### config.mk
export PLATFORM = asap7
export DESIGN_NAME = fft_frame_loader
export DESIGN_NICKNAME = d
export VERILOG_FILES = /design/src/rtl/fft_frame_loader.sv
export SDC_FILE = /design/constraint.sdc
export NUM_CORES = 1
export LEC_CHECK = 0
export BUFFER_PORTS_ARGS = -buffer_cell BUFx3_ASAP7_75t_R
export CAP_MARGIN = 20
export CORE_UTILIZATION = 51
export CORNER = BC
export CTS_CLUSTER_DIAMETER = 25
export DETAILED_ROUTE_END_ITERATION = 6
export GPL_TIMING_DRIVEN = 0
export PLACE_DENSITY = 0.72
export SLEW_MARGIN = 20
export SYNTH_ARGS = -nofsm -noshare
export SYNTH_HDL_FRONTEND = slang
export SYNTH_SLANG_ARGS = --single-unit
export TNS_END_PERCENT = 5
### constraint.sdc
# times in ps, capacitances in fF
create_clock -name clk -period 320 [get_ports clk]
set_input_delay 16 -clock clk [delete_from_list [all_inputs] [get_ports clk]]
set_output_delay 16 -clock clk [all_outputs]
set_load 1 [all_outputs]
### src/rtl/fft_frame_loader.sv
// rtl/fft_frame_loader.sv - streaming-to-frame ping-pong loader in front of fft_np
//
// Collects N samples from a valid/ready stream into one of two banks and
// presents each full bank as a parallel N*DATA_WIDTH frame with valid/ready.
//
// Ports:
//   clk              clock
//   arst_n           asynchronous active-low reset
//   src_data_in      input sample (DATA_WIDTH)
//   src_valid_in     sample valid
//   src_ready_out    loader can accept a sample (registered)
//   flush_in         1-cycle pulse: zero-pad and close the partial frame
//   frame_data_out   slot k = [k*DATA_WIDTH +: DATA_WIDTH]
//   frame_valid_out  frame_data_out holds a complete frame (registered)
//   frame_ready_in   consumer takes the frame
//
// Build option: FFT_LOADER_BITREV_EN stores arrival index i in slot
// bitrev(i, log2 N); undefined stores it in slot i.

module fft_frame_loader #(
  parameter int DATA_WIDTH = 16,
  parameter int N          = 8
) (
  input  logic                    clk,
  input  logic                    arst_n,
  input  logic [DATA_WIDTH-1:0]   src_data_in,
  input  logic                    src_valid_in,
  output logic                    src_ready_out,
  input  logic                    flush_in,
  output logic [N*DATA_WIDTH-1:0] frame_data_out,
  output logic                    frame_valid_out,
  input  logic                    frame_ready_in
);

  localparam int AW = $clog2(N);

  typedef enum logic [1:0] {
    EMPTY   = 2'd0,
    FILLING = 2'd1,
    FULL    = 2'd2
  } bank_state_t;

  bank_state_t           bank_st [2];
  logic                  wr_sel;
  logic                  rd_sel;
  logic [AW-1:0]         wr_cnt;
  logic [DATA_WIDTH-1:0] mem [2][N];

  bank_state_t   st_n [2];
  logic          wr_sel_n;
  logic          rd_sel_n;
  logic [AW-1:0] wr_cnt_n;
  logic          accept;
  logic          handshake;
  logic          last_accept;
  logic          do_flush;
  logic          close_bank;
  logic [AW:0]   fill_level;

  // Arrival index -> storage slot.
  function automatic logic [AW-1:0] slot_of(input logic [AW-1:0] idx);
`ifdef FFT_LOADER_BITREV_EN
    logic [AW-1:0] r;
    for (int b = 0; b < AW; b++) r[b] = idx[AW-1-b];
    return r;
`else
    return idx;
`endif
  endfunction

  always_comb begin
    accept      = src_valid_in & src_ready_out;
    handshake   = frame_valid_out & frame_ready_in;
    last_accept = accept && (wr_cnt == AW'(N-1));
    // Samples in the bank once this cycle's accept lands; flush pads from here.
    fill_level  = {1'b0, wr_cnt} + {{AW{1'b0}}, accept};
    // An Nth accept already closes the bank; a flush on an empty bank (which
    // includes the both-banks-full case, where wr_cnt is 0) does nothing.
    do_flush    = flush_in && !last_accept && (fill_level != '0);
    close_bank  = last_accept | do_flush;

    st_n[0] = bank_st[0];
    st_n[1] = bank_st[1];
    // A handshaken bank is always FULL and the write bank never is, so the
    // release and the write-side update never target the same bank.
    if (handshake) st_n[rd_sel] = EMPTY;
    if (accept && bank_st[wr_sel] == EMPTY) st_n[wr_sel] = FILLING;
    if (close_bank) st_n[wr_sel] = FULL;

    rd_sel_n = rd_sel ^ handshake;
    wr_sel_n = wr_sel ^ close_bank;
    if (close_bank)  wr_cnt_n = '0;
    else if (accept) wr_cnt_n = wr_cnt + 1'b1;
    else             wr_cnt_n = wr_cnt;
  end

  always_ff @(posedge clk or negedge arst_n) begin
    if (!arst_n) begin
      bank_st[0]      <= EMPTY;
      bank_st[1]      <= EMPTY;
      wr_sel          <= 1'b0;
      rd_sel          <= 1'b0;
      wr_cnt          <= '0;
      src_ready_out   <= 1'b0;
      frame_valid_out <= 1'b0;
    end else begin
      bank_st[0]      <= st_n[0];
      bank_st[1]      <= st_n[1];
      wr_sel          <= wr_sel_n;
      rd_sel          <= rd_sel_n;
      wr_cnt          <= wr_cnt_n;
      src_ready_out   <= (st_n[wr_sel_n] != FULL);
      frame_valid_out <= (st_n[rd_sel_n] == FULL);
    end
  end

  // Sample storage: the accepted sample and flush padding of later indices.
  always_ff @(posedge clk or negedge arst_n) begin
    if (!arst_n) begin
      for (int b = 0; b < 2; b++)
        for (int k = 0; k < N; k++)
          mem[b][k] <= '0;
    end else begin
      for (int i = 0; i < N; i++) begin
        if (accept && wr_cnt == AW'(i))
          mem[wr_sel][slot_of(AW'(i))] <= src_data_in;
        else if (do_flush && (AW+1)'(i) >= fill_level)
          mem[wr_sel][slot_of(AW'(i))] <= '0;
      end
    end
  end

  always_comb begin
    frame_data_out = '0;
    for (int k = 0; k < N; k++)
      frame_data_out[k*DATA_WIDTH +: DATA_WIDTH] = mem[rd_sel][k];
  end

endmodule
==> results of run 1 <==
[routing by layer]
layer  GRT usage [%]  up-vias  wire, um
M7                 0        -         0
M1                 -     5043         -
M5              3.43        6       183
M6                 0        2         5
M2              35.7     8257      1610
M4              5.12      197      1100
M3              31.6     1658      2780
[cell families after synthesis]
group | synth area share, %
other | 0.0237
AO/OA/AOI/OAI | 24.5
adder cells (fa/ha/maj) | 0.0712
AND/OR/NAND/NOR | 10.3
buffers and inverters | 10.2
flip-flops | 54.9
[state kept, by name (all words and copies together), names as in the netlist]
register and cells:
bank_st 4, mem 256, rd_sel 1, wr_cnt 3, src_ready_out 1, frame_valid_out 1, wr_sel 1
[cell usage after synthesis (3+ instances only)]
master       number
NOR2x1           37
BUFx3             7
AND2x2           24
AND3x1            7
OA211x2           3
INVx1           235
DFFASRHQNx1     267
BUFx6f            3
OA21x2          120
AND4x1            6
OR4x1             4
AO32x1          193
AOI21x1          18
AO21x1           39
BUFx2            99
NAND2x1         121
AO22x1           32
[timing repair]
action	4_1_cts	5_1_grt
hold buffers	88	0
gates resized for setup	0	0
hold endpoints to repair	462	0
[power by group through the flow]
| stage | clock network (uW) | registers (uW) | logic, uW |
|---|---|---|---|
| 3_5_place_dp | 0 | 1670 | 2960 |
| 5_1_grt | 1060 | 1660 | 3140 |
| 6_report | 1020 | 1650 | 3030 |
| 2_1_floorplan | 0 | 1650 | 1910 |
| 3_3_place_gp | 0 | 1670 | 2940 |
| 4_1_cts | 1010 | 1650 | 3010 |
[worst min path at each step]
| stage | end | cells after the start |
|---|---|---|
| after detailed placement | mem[252] | 1 |
| final | mem[76] | 5 |
| after global routing | mem[236] | 5 |
| after CTS | wr_cnt[0] | 6 |
| after floorplan | bank_st[0] | 0 |
| after global placement | mem[80] | 2 |
[per-stage QoR]
step | hold WS [ps] | utilization (%) | total power (uW) | worst slack, ps
after floorplan | -0.903 | - | 3560 | 122
after global placement | 37.9 | 59.5 | 4610 | 51.3
after detailed placement | 23.2 | 59.8 | 4630 | 99.2
after CTS | 1.34 | 63.7 | 5680 | 54.6
after global routing | 1.04 | 63.7 | 5860 | 43.8
final | 2.49 | 63.7 | 5700 | 52.3
[tightest hold or removal path, stage by stage]
cell	delay [ps]
BUFx2	10
BUFx2	12
BUFx3	12
BUFx2	20
AO32x1	19
[layout make-up]
cell class | instances | area share (%)
multi-input combinational | 617 | 28.1
inverter | 238 | 4.60
clock buffer | 54 | 3.33
tap | 140 | 1.79
buffer | 110 | 3.67
sequential | 267 | 44.3
tie | 267 | 5.12
timing repair buffer | 241 | 9.02
==> flow_summary.yaml, run 1 <==
yosys:
  yosys-top-cells-area: "DFFASRHQNx1 55%, AO32x1 12%, OA21x2 6.6%, NAND2x1 5.7%, INVx1 5.6%"
  ys_async_sr_fraction_pct: 100
  synth_area_leader_cell: "DFFASRHQNx1"
  yosys_warnings: 1
  synthFlopType: "DFFASRHQNx1"
  netlist.area_leader.share_pct: 54.9
  synth_seq_cells: 267
  synth.distinct_cells: 31
  yosysSeqAreaShare_pct: 54.9
  mappedNetlistArea_sq_um: 184
  syn_avg_cell_area_sq_um: 0.150
  syn_inst: 1233
power:
  power_density_nw_per_um2: 25000
  netSwitchingPower_uw: 2190
  p_int_uw: 3500
  p_sw_share_pct: 38.5
  power.leakage_uw: 0.105
  power_frac_clock_pct: 17.9
  irDropWorstVdd_mv: 8.22
  p_seq_share_pct: 28.9
  pwr-share-comb_pct: 53.2
timing:
  fmax_ghz: 3.74
  rsz0062_at_grt: "no"
  fin_setup_tns_ps: 0
  slew_viol_final: 0
  fin_skew_ps: 4.15
  fin_crit_ps: 268
  final-hold-violation-count: 0
  tightest_slew_ps: 234
  finalCritPeriodShare_pct: 83.7
  relSlewSlack_pct: 26.9
  setup_viol: 0
cells_and_area:
  nNetsFinal: 1793
  multi_input_area_sq_um: 64.3
  seq_area_sq_um: 101
  final_design_area_no_fill_sq_um: 228
  area_delta_synth_final_pct: 23.8
  drive_gt1_share_pct: 31.4
  stdcell_count: 1934
  diodes: 0
  final_cell_mix: "267 x DFFASRHQNx1, 267 x TIEHIx1, 235 x INVx1, 203 x BUFx2, 193 x AO32x1"
  fill_cells: 1944
worst_setup_path:
  crit_path_top_delay_cell: "DFFASRHQNx1"
  critPathMaxStageDelay_ps: 38
  crit_family: "buffers and inverters"
  cp-endpoint: "frame_data_out[27]"
  cp_data_arrival_time_ps: 252
  required_ps: 304
  crit_path_start_kind: "register"
  critPathMostFrequentCell: "BUFx2"
  crit_fanout: 10
  crit_chain: "BUFx2 > BUFx2 > BUFx2 > NAND2x1 > OA21x2 > BUFx3"
  r2r_start: "src_ready_out"
  critical_path_class: "reg -> out"
  regToRegSetupSlack_ps: 82
  r2r_end: "mem[92]"
  worstSetupEndpointType: "output port"
  cp_num_buf_inv: 4
  reg2regPathDepth: 8
  setup.worst_path.start: "rd_sel"
  worstSetupPathDepth: 6
routing:
  firstDrtPassIters: 4
  wl_per_cell_um: 2.93
  via_per_inst: 7.84
  postRouteAntennaNets: 0
  routed_wl_mm: 5.68
  drc_errors: 0
  vias: 15200
  drt_iter0_drc: 468
floorplan:
  rows: 70
  io_pins: 151
  die_area_sq_um: 442
  core_area_sq_um: 358
  die_y_um: 21.0
  die_x_um: 21.0
  start_util_pct: 51.5
clocking:
  clk_path_buf_depth: 3
  clock-sinks: 267
  cts_tree: "built"
  clock_latency_ps: 76
  cts_buffers: 30
  htreeDepth: 1
  clkSlewWorstSetupHoldPaths_ps: 12
  cts-root-buf: "BUFx4"
  postCtsSetupBuffers: 0
placed_design:
  gp_congestion: 0.618
  dpl_cell_area_sq_um: 214
  hpwl_mm: 3.86
  dp.cells: 1792
  io_buffer_count: 150
global_route:
  grt_pass1_vias: 13300
  grt_pass1_wl_mm: 8.15
  grt_max_degree: 75
  gr-usage-all-layers_pct: 15.4
  grt_overflow: 0
flow_run:
  maxCapViolCount: 0
run_status:
  outcome: "complete, no violations"
hold_path:
  hold_path_startpoint: "src_data_in[12]"
  min_path_type: "in -> reg"
Note: power is estimated with default switching activity, not from simulation.
==> run 2: changes to the inputs <==
- ABC_AREA: unset -> 1
- PLACE_DENSITY: 0.72 -> 0.75
- clock period: 320 -> 245 ps (I/O delays scaled with it)
==> flow_summary.yaml, run 2 <==
run_status:
  outcome: "complete, but fails checks"
  violations: "setup timing"
yosys:
  synth-xor-area-share_pct: 0.0761
  mappedNetlistArea_sq_um: 211
  synth_common_cells: "267 x DFFASRHQNx1, 178 x NOR2x1, 173 x NAND2x1"
  synth_comb_area_leader: "compound AO/OA/AOI/OAI gates"
  synth_area_leader_cell: "DFFASRHQNx1"
  syn_inst: 1455
  synthFlopType: "DFFASRHQNx1"
  ys_async_sr_fraction_pct: 100
  synthAdderAreaFrac_pct: 0
  synth_seq_cells: 267
  syn_avg_cell_area_sq_um: 0.145
  yosysSeqAreaShare_pct: 48.0
  yosys_warnings: 1
  synth_compound_area_share_pct: 23.9
  synth-simple-area-share_pct: 20.5
  yosys-top-cells-area: "DFFASRHQNx1 48%, NOR2x1 7.4%, OAI21x1 7.3%, NAND2x1 7.2%, AO21x1 4.5%"
  synth.most_common_cell: "DFFASRHQNx1"
  netlist.area_leader.share_pct: 48.0
  synth.distinct_cells: 32
clocking:
  clkSlewWorstSetupHoldPaths_ps: 13
  clock-sinks: 267
  clk_path_buf_depth: 3
  htreeDepth: 1
  clock_latency_ps: 79
  cts_tree: "built"
  cts-root-buf: "BUFx4"
  cts_buffers: 31
cells_and_area:
  fill_cells: 2191
  nNetsFinal: 2013
  reg_top3: "mem (256), bank_st (4), wr_cnt (3)"
  diodes: 0
  final_design_area_no_fill_sq_um: 258
  largest_reg_flops: 256
  regMostFlops: "mem"
  area_delta_synth_final_pct: 22.6
  drive_gt1_share_pct: 26.1
  final_cell_mix: "267 x DFFASRHQNx1, 267 x TIEHIx1, 172 x NAND2x1, 171 x NOR2x1, 167 x BUFx3"
worst_setup_path:
  crit_fanout: 10
  worstSetupEndpointType: "output port"
  cp_data_arrival_time_ps: 235
  critical_path_class: "reg -> out"
  critPathMostFrequentCell: "BUFx6f"
  critPathMaxStageDelay_ps: 51
  required_ps: 233
  crit_chain: "BUFx6f > BUFx6f > BUFx6f > AO21x1 > BUFx3"
  crit_path_start_kind: "register"
  crit_path_top_delay_cell: "DFFASRHQNx1"
  cp_num_buf_inv: 4
  crit_family: "buffers and inverters"
routing:
  drc_errors: 0
  wl_per_cell_um: 2.85
  via_per_inst: 7.50
  m2Wirelength_mm: 1.95
  drt_iter0_drc: 331
  wl_m3_mm: 3.06
  dr_wl_m4_um: 982
  top_layer_used: "M6"
  postRouteAntennaNets: 0
  firstDrtPassIters: 7
  vias: 16200
  routed_wl_mm: 6.16
timing:
  fin_worst_hold_slack_ps: 1.26
  slew_viol_final: 0
  final-hold-violation-count: 0
  tightest_slew_ps: 239
  finalWorstSetupSlack_ps: -2.50
  fmax_ghz: 4.04
  setup_viol: 28
  finalCritPeriodShare_pct: 101
  relSlewSlack_pct: 25.2
  fin_crit_ps: 247
  fin_skew_ps: 5.99
  rsz0062_at_grt: "yes"
floorplan:
  rows: 75
  core_area_sq_um: 411
  start_util_pct: 51.3
  die_x_um: 22.3
  die_area_sq_um: 499
  die_y_um: 22.3
  io_pins: 151
flow_run:
  maxCapViolCount: 0
power:
  power.leakage_uw: 0.130
  irDropWorstVdd_mv: 9.90
  power_density_nw_per_um2: 29600
placed_design:
  hpwl_mm: 4.16
  dpl_cell_area_sq_um: 240
  gp_congestion: 0.620
  io_buffer_count: 137
global_route:
  grt_pass1_vias: 13900
  grt_max_degree: 106
  grt_pass1_wl_mm: 8.79
  gr-usage-all-layers_pct: 14.5
  grt_overflow: 0
hold_path:
  min_path_type: "in -> reg"
## run 2: cell count changes in the layout (fill, tap and decap cells not counted), sizes merged, moves of 15 or more
cell,before,now
AND2,24,77
AO21,40,119
AO22,32,50
AO32,193,0
AOI21,18,80
AOI22,0,16
INV,238,165
NAND2,123,175
NAND3,3,18
NOR2,37,183
OA21,120,14
OAI21,2,133
OAI22,0,33
## run 2: what timing repair did
action / in CTS / in global routing
endpoints found under the setup margin: 141 / 246
pin swaps: 1 / 3
gates cloned: 0 / 4
gates resized for setup: 48 / 41
setup buffers: 1 / 7
hold buffers: 83 / 4
hold endpoints to repair: 462 / 5
## run 2: power breakdown
part | switching [uW] | total (uW) | internal (uW)
Combinational | 2260 | 3930 | 1670
Sequential | 418 | 2320 | 1900
Clock | 596 | 1400 | 801
Total | 3280 | 7650 | 4370
## run 2: final cells by class
| type | instances | area [sq um] | share of cell area [%] |
|---|---|---|---|
| Sequential cell | 267 | 101 | 39.2 |
| Multi-Input combinational cell | 919 | 94.4 | 36.5 |
| Timing Repair Buffer | 237 | 20.4 | 7.88 |
| Tie cell | 267 | 11.7 | 4.52 |
| Buffer | 105 | 10.9 | 4.23 |
| Clock buffer | 55 | 7.93 | 3.07 |
| Inverter | 164 | 7.35 | 2.84 |
| Tap cell | 150 | 4.37 | 1.69 |
| Clock inverter | 1 | 0.102 | 0.0395 |
## run 2: kinds of logic (layout without fill, tap and decap cells)
logic type,Yosys count,count (layout)
XOR/XNOR,1,1
flip-flops,267,267
buffers and inverters,269,562
other,1,267
AND/OR/NAND/NOR,473,473
AO/OA/AOI/OAI,444,445
## run 2: worst register-to-register path, stage by stage, from the launching register on
cell         delay, ps
DFFASRHQNx1         49
BUFx2               33
BUFx2               40
NAND2x1             34
BUFx2               43
OAI22x1             24
## run 2: per-layer routing
layer / up-vias / track usage, %
M1: 5508 / -
M3: 1497 / 29.7
M5: 4 / 2.62
M4: 183 / 3.92
M6: 0 / 0
M2: 9045 / 34.6
M7: - / 0
## run 2: worst paths after layout
kind / cells past startpoint / end / from / slack [ps]
hold / removal: 7 / mem[93] / src_data_in[13] / 1
setup reg to reg: 5 / mem[226] / wr_sel / 5
setup / recovery: 5 / frame_data_out[106] / rd_sel / -2
hold reg to reg: 1 / mem[229] / mem[229] / 37
max in group asynchronous: 5 / mem[179] / arst_n / 74
min in group asynchronous: 4 / mem[74] / arst_n / 7
## run 2: stage by stage
stage | power, uW | instances | utilization (%) | setup TNS [ps] | setup slack, ps
after floorplan | 4810 | 1721 | - | 0 | 23.4
after global placement | 5890 | 2008 | 58.1 | -844 | -12.2
after detailed placement | 5920 | 2010 | 58.3 | -63.5 | -6.89
after CTS | 7420 | 2150 | 62.1 | -91.3 | -6.61
after global routing | 7840 | 2165 | 62.8 | -569 | -10.2
final | 7650 | 2165 | 62.8 | -27.2 | -2.50
==> run 3: changes to the inputs <==
- HOLD_SLACK_MARGIN: unset -> 3.0
==> flow_summary.yaml, run 3 (synthesized netlist as in run 2, its figures left out) <==
worst_setup_path:
  r2r_end: "mem[226]"
  r2r_start: "wr_sel"
  crit_fanout: 10
  critPathMaxStageDelay_ps: 51
  setup.worst_path.start: "rd_sel"
  crit_path_start_kind: "register"
  regToRegSetupSlack_ps: 3
  critPathMostFrequentCell: "BUFx12f"
  cp_num_buf_inv: 4
  reg2regPathDepth: 5
  crit_family: "buffers and inverters"
  crit_path_top_delay_cell: "DFFASRHQNx1"
  crit_chain: "BUFx6f > BUFx12f > BUFx12f > NOR2x1 > AO21x1 > BUFx3"
  critical_path_class: "reg -> out"
  cp_data_arrival_time_ps: 238
  worstSetupEndpointType: "output port"
  required_ps: 233
clocking:
  cts-root-buf: "BUFx4"
  clock-sinks: 267
  clkSlewWorstSetupHoldPaths_ps: 13
  cts_tree: "built"
  clock_latency_ps: 79
  htreeDepth: 1
  clk_path_buf_depth: 3
  cts_buffers: 31
hold_path:
  hold_end: "mem[210]"
  min_path_type: "in -> reg"
  hold_path_startpoint: "src_data_in[2]"
  hold_depth: 6
timing:
  tightest_slew_ps: 240
  finalWorstSetupSlack_ps: -5.62
  final-hold-violation-count: 0
  rsz0062_at_grt: "yes"
  fmax_ghz: 3.99
  slew_viol_final: 0
  relSlewSlack_pct: 25.0
  fin_skew_ps: 5.40
  setup_viol: 58
  fin_crit_ps: 251
  finalCritPeriodShare_pct: 102
routing:
  postRouteAntennaNets: 0
  firstDrtPassIters: 6
  drt_iter0_drc: 326
  drc_errors: 0
  wl_m3_mm: 3.07
  dr_wl_m4_um: 966
  m2Wirelength_mm: 1.96
  via_per_inst: 7.46
  routed_wl_mm: 6.17
  wl_per_cell_um: 2.84
  vias: 16200
floorplan:
  die_y_um: 22.3
  die_x_um: 22.3
  die_area_sq_um: 499
  start_util_pct: 51.3
  core_area_sq_um: 411
  rows: 75
  io_pins: 151
global_route:
  grt_max_degree: 106
  grt_pass1_wl_mm: 8.83
  grt_overflow: 0
  grt_pass1_vias: 13900
  gr-usage-all-layers_pct: 14.5
cells_and_area:
  largest_reg_flops: 256
  drive_gt1_share_pct: 26.3
  final_cell_mix: "267 x DFFASRHQNx1, 267 x TIEHIx1, 172 x NAND2x1, 171 x NOR2x1, 169 x BUFx3"
  area_delta_synth_final_pct: 22.8
  diodes: 0
  post-route-util_pct: 63.0
  multi_input_area_sq_um: 94.4
  fill_cells: 2187
  seq_area_sq_um: 101
  regMostFlops: "mem"
  nNetsFinal: 2020
  reg_top3: "mem (256), bank_st (4), wr_cnt (3)"
power:
  netSwitchingPower_uw: 3280
  pwr-share-comb_pct: 51.6
  power_frac_clock_pct: 18.2
  irDropWorstVdd_mv: 9.89
  power_density_nw_per_um2: 29600
  p_sw_share_pct: 42.8
  power.leakage_uw: 0.131
  p_int_uw: 4380
  p_seq_share_pct: 30.2
run_status:
  violations: "setup timing"
  outcome: "complete, but fails checks"
placed_design:
  gp_congestion: 0.620
  hpwl_mm: 4.16
  pre_cts_slack_ps: -6.89
  io_buffer_count: 137
flow_run:
  maxCapViolCount: 0
## run 3: cell types whose count changed in the layout (fill, tap and decap cells not counted)
| cell | delta |
|---|---|
| BUFx3 | +2 |
| BUFx2 | +7 |
| BUFx4f | -3 |
| BUFx12f | +1 |
## run 3: worst max-delay path by stage
stage          depth (start not counted)  slack, ps                   to
6_report                               6         -6  frame_data_out[104]
5_1_grt                                6        -12   frame_data_out[40]
4_1_cts                                4         -7   frame_data_out[16]
3_5_place_dp                           8         -7             mem[177]
3_3_place_gp                           1        -12              mem[58]
2_1_floorplan                          8         23             mem[209]
## run 3: worst min-delay path, stage by stage
cell     delay (ps)
BUFx2            10
BUFx2            12
BUFx2            17
AND2x2           25
AOI22x1          11
NAND2x1           6
## run 3: layout make-up
cell class	count	area share, %
flip-flops and latches	267	39.1
multi-input cells	919	36.5
repair buffers	244	8.06
tie cells	267	4.51
plain buffers	105	4.26
clock buffers	55	3.06
inverters	164	2.84
well taps	150	1.69
clock inverters	1	0.0394
## run 3: metrics by stage
step / hold WS [ps] / setup TNS, ps / instance area (sq um) / cells / power, uW
finish: 3.49 / -97.0 / 259 / 2172 / 7670
global route: 3.41 / -804 / 259 / 2172 / 7860
global placement: 32.4 / -844 / 239 / 2008 / 5890
CTS: 4.05 / -91.3 / 256 / 2160 / 7440
detailed placement: 21.9 / -63.5 / 240 / 2010 / 5920
floorplan: -4.65 / 0 / 222 / 1721 / 4810
## run 3: power by group through the flow
stage / Sequential, uW / Clock [uW] / Combinational [uW]
finish: 2320 / 1400 / 3950
global route: 2340 / 1450 / 4070
CTS: 2300 / 1390 / 3740
detailed placement: 2330 / 0 / 3590
global placement: 2330 / 0 / 3560
floorplan: 2280 / 0 / 2530
## run 3: metal layers
metal / GRT usage, % / part of all wire [%]
M7: 0 / 0
M6: 0 / 0.097
M5: 2.70 / 2.8
M4: 3.93 / 16
M3: 29.8 / 50
M2: 34.7 / 32
## run 3: repair_timing
item / CTS / global route
endpoints found under the setup margin: 141 / 250
cloned: 0 / 4
hold buffers: 93 / 1
pin swaps: 1 / 3
setup buffers: 1 / 7
hold endpoints to repair: 502 / 1
resized for setup: 48 / 41
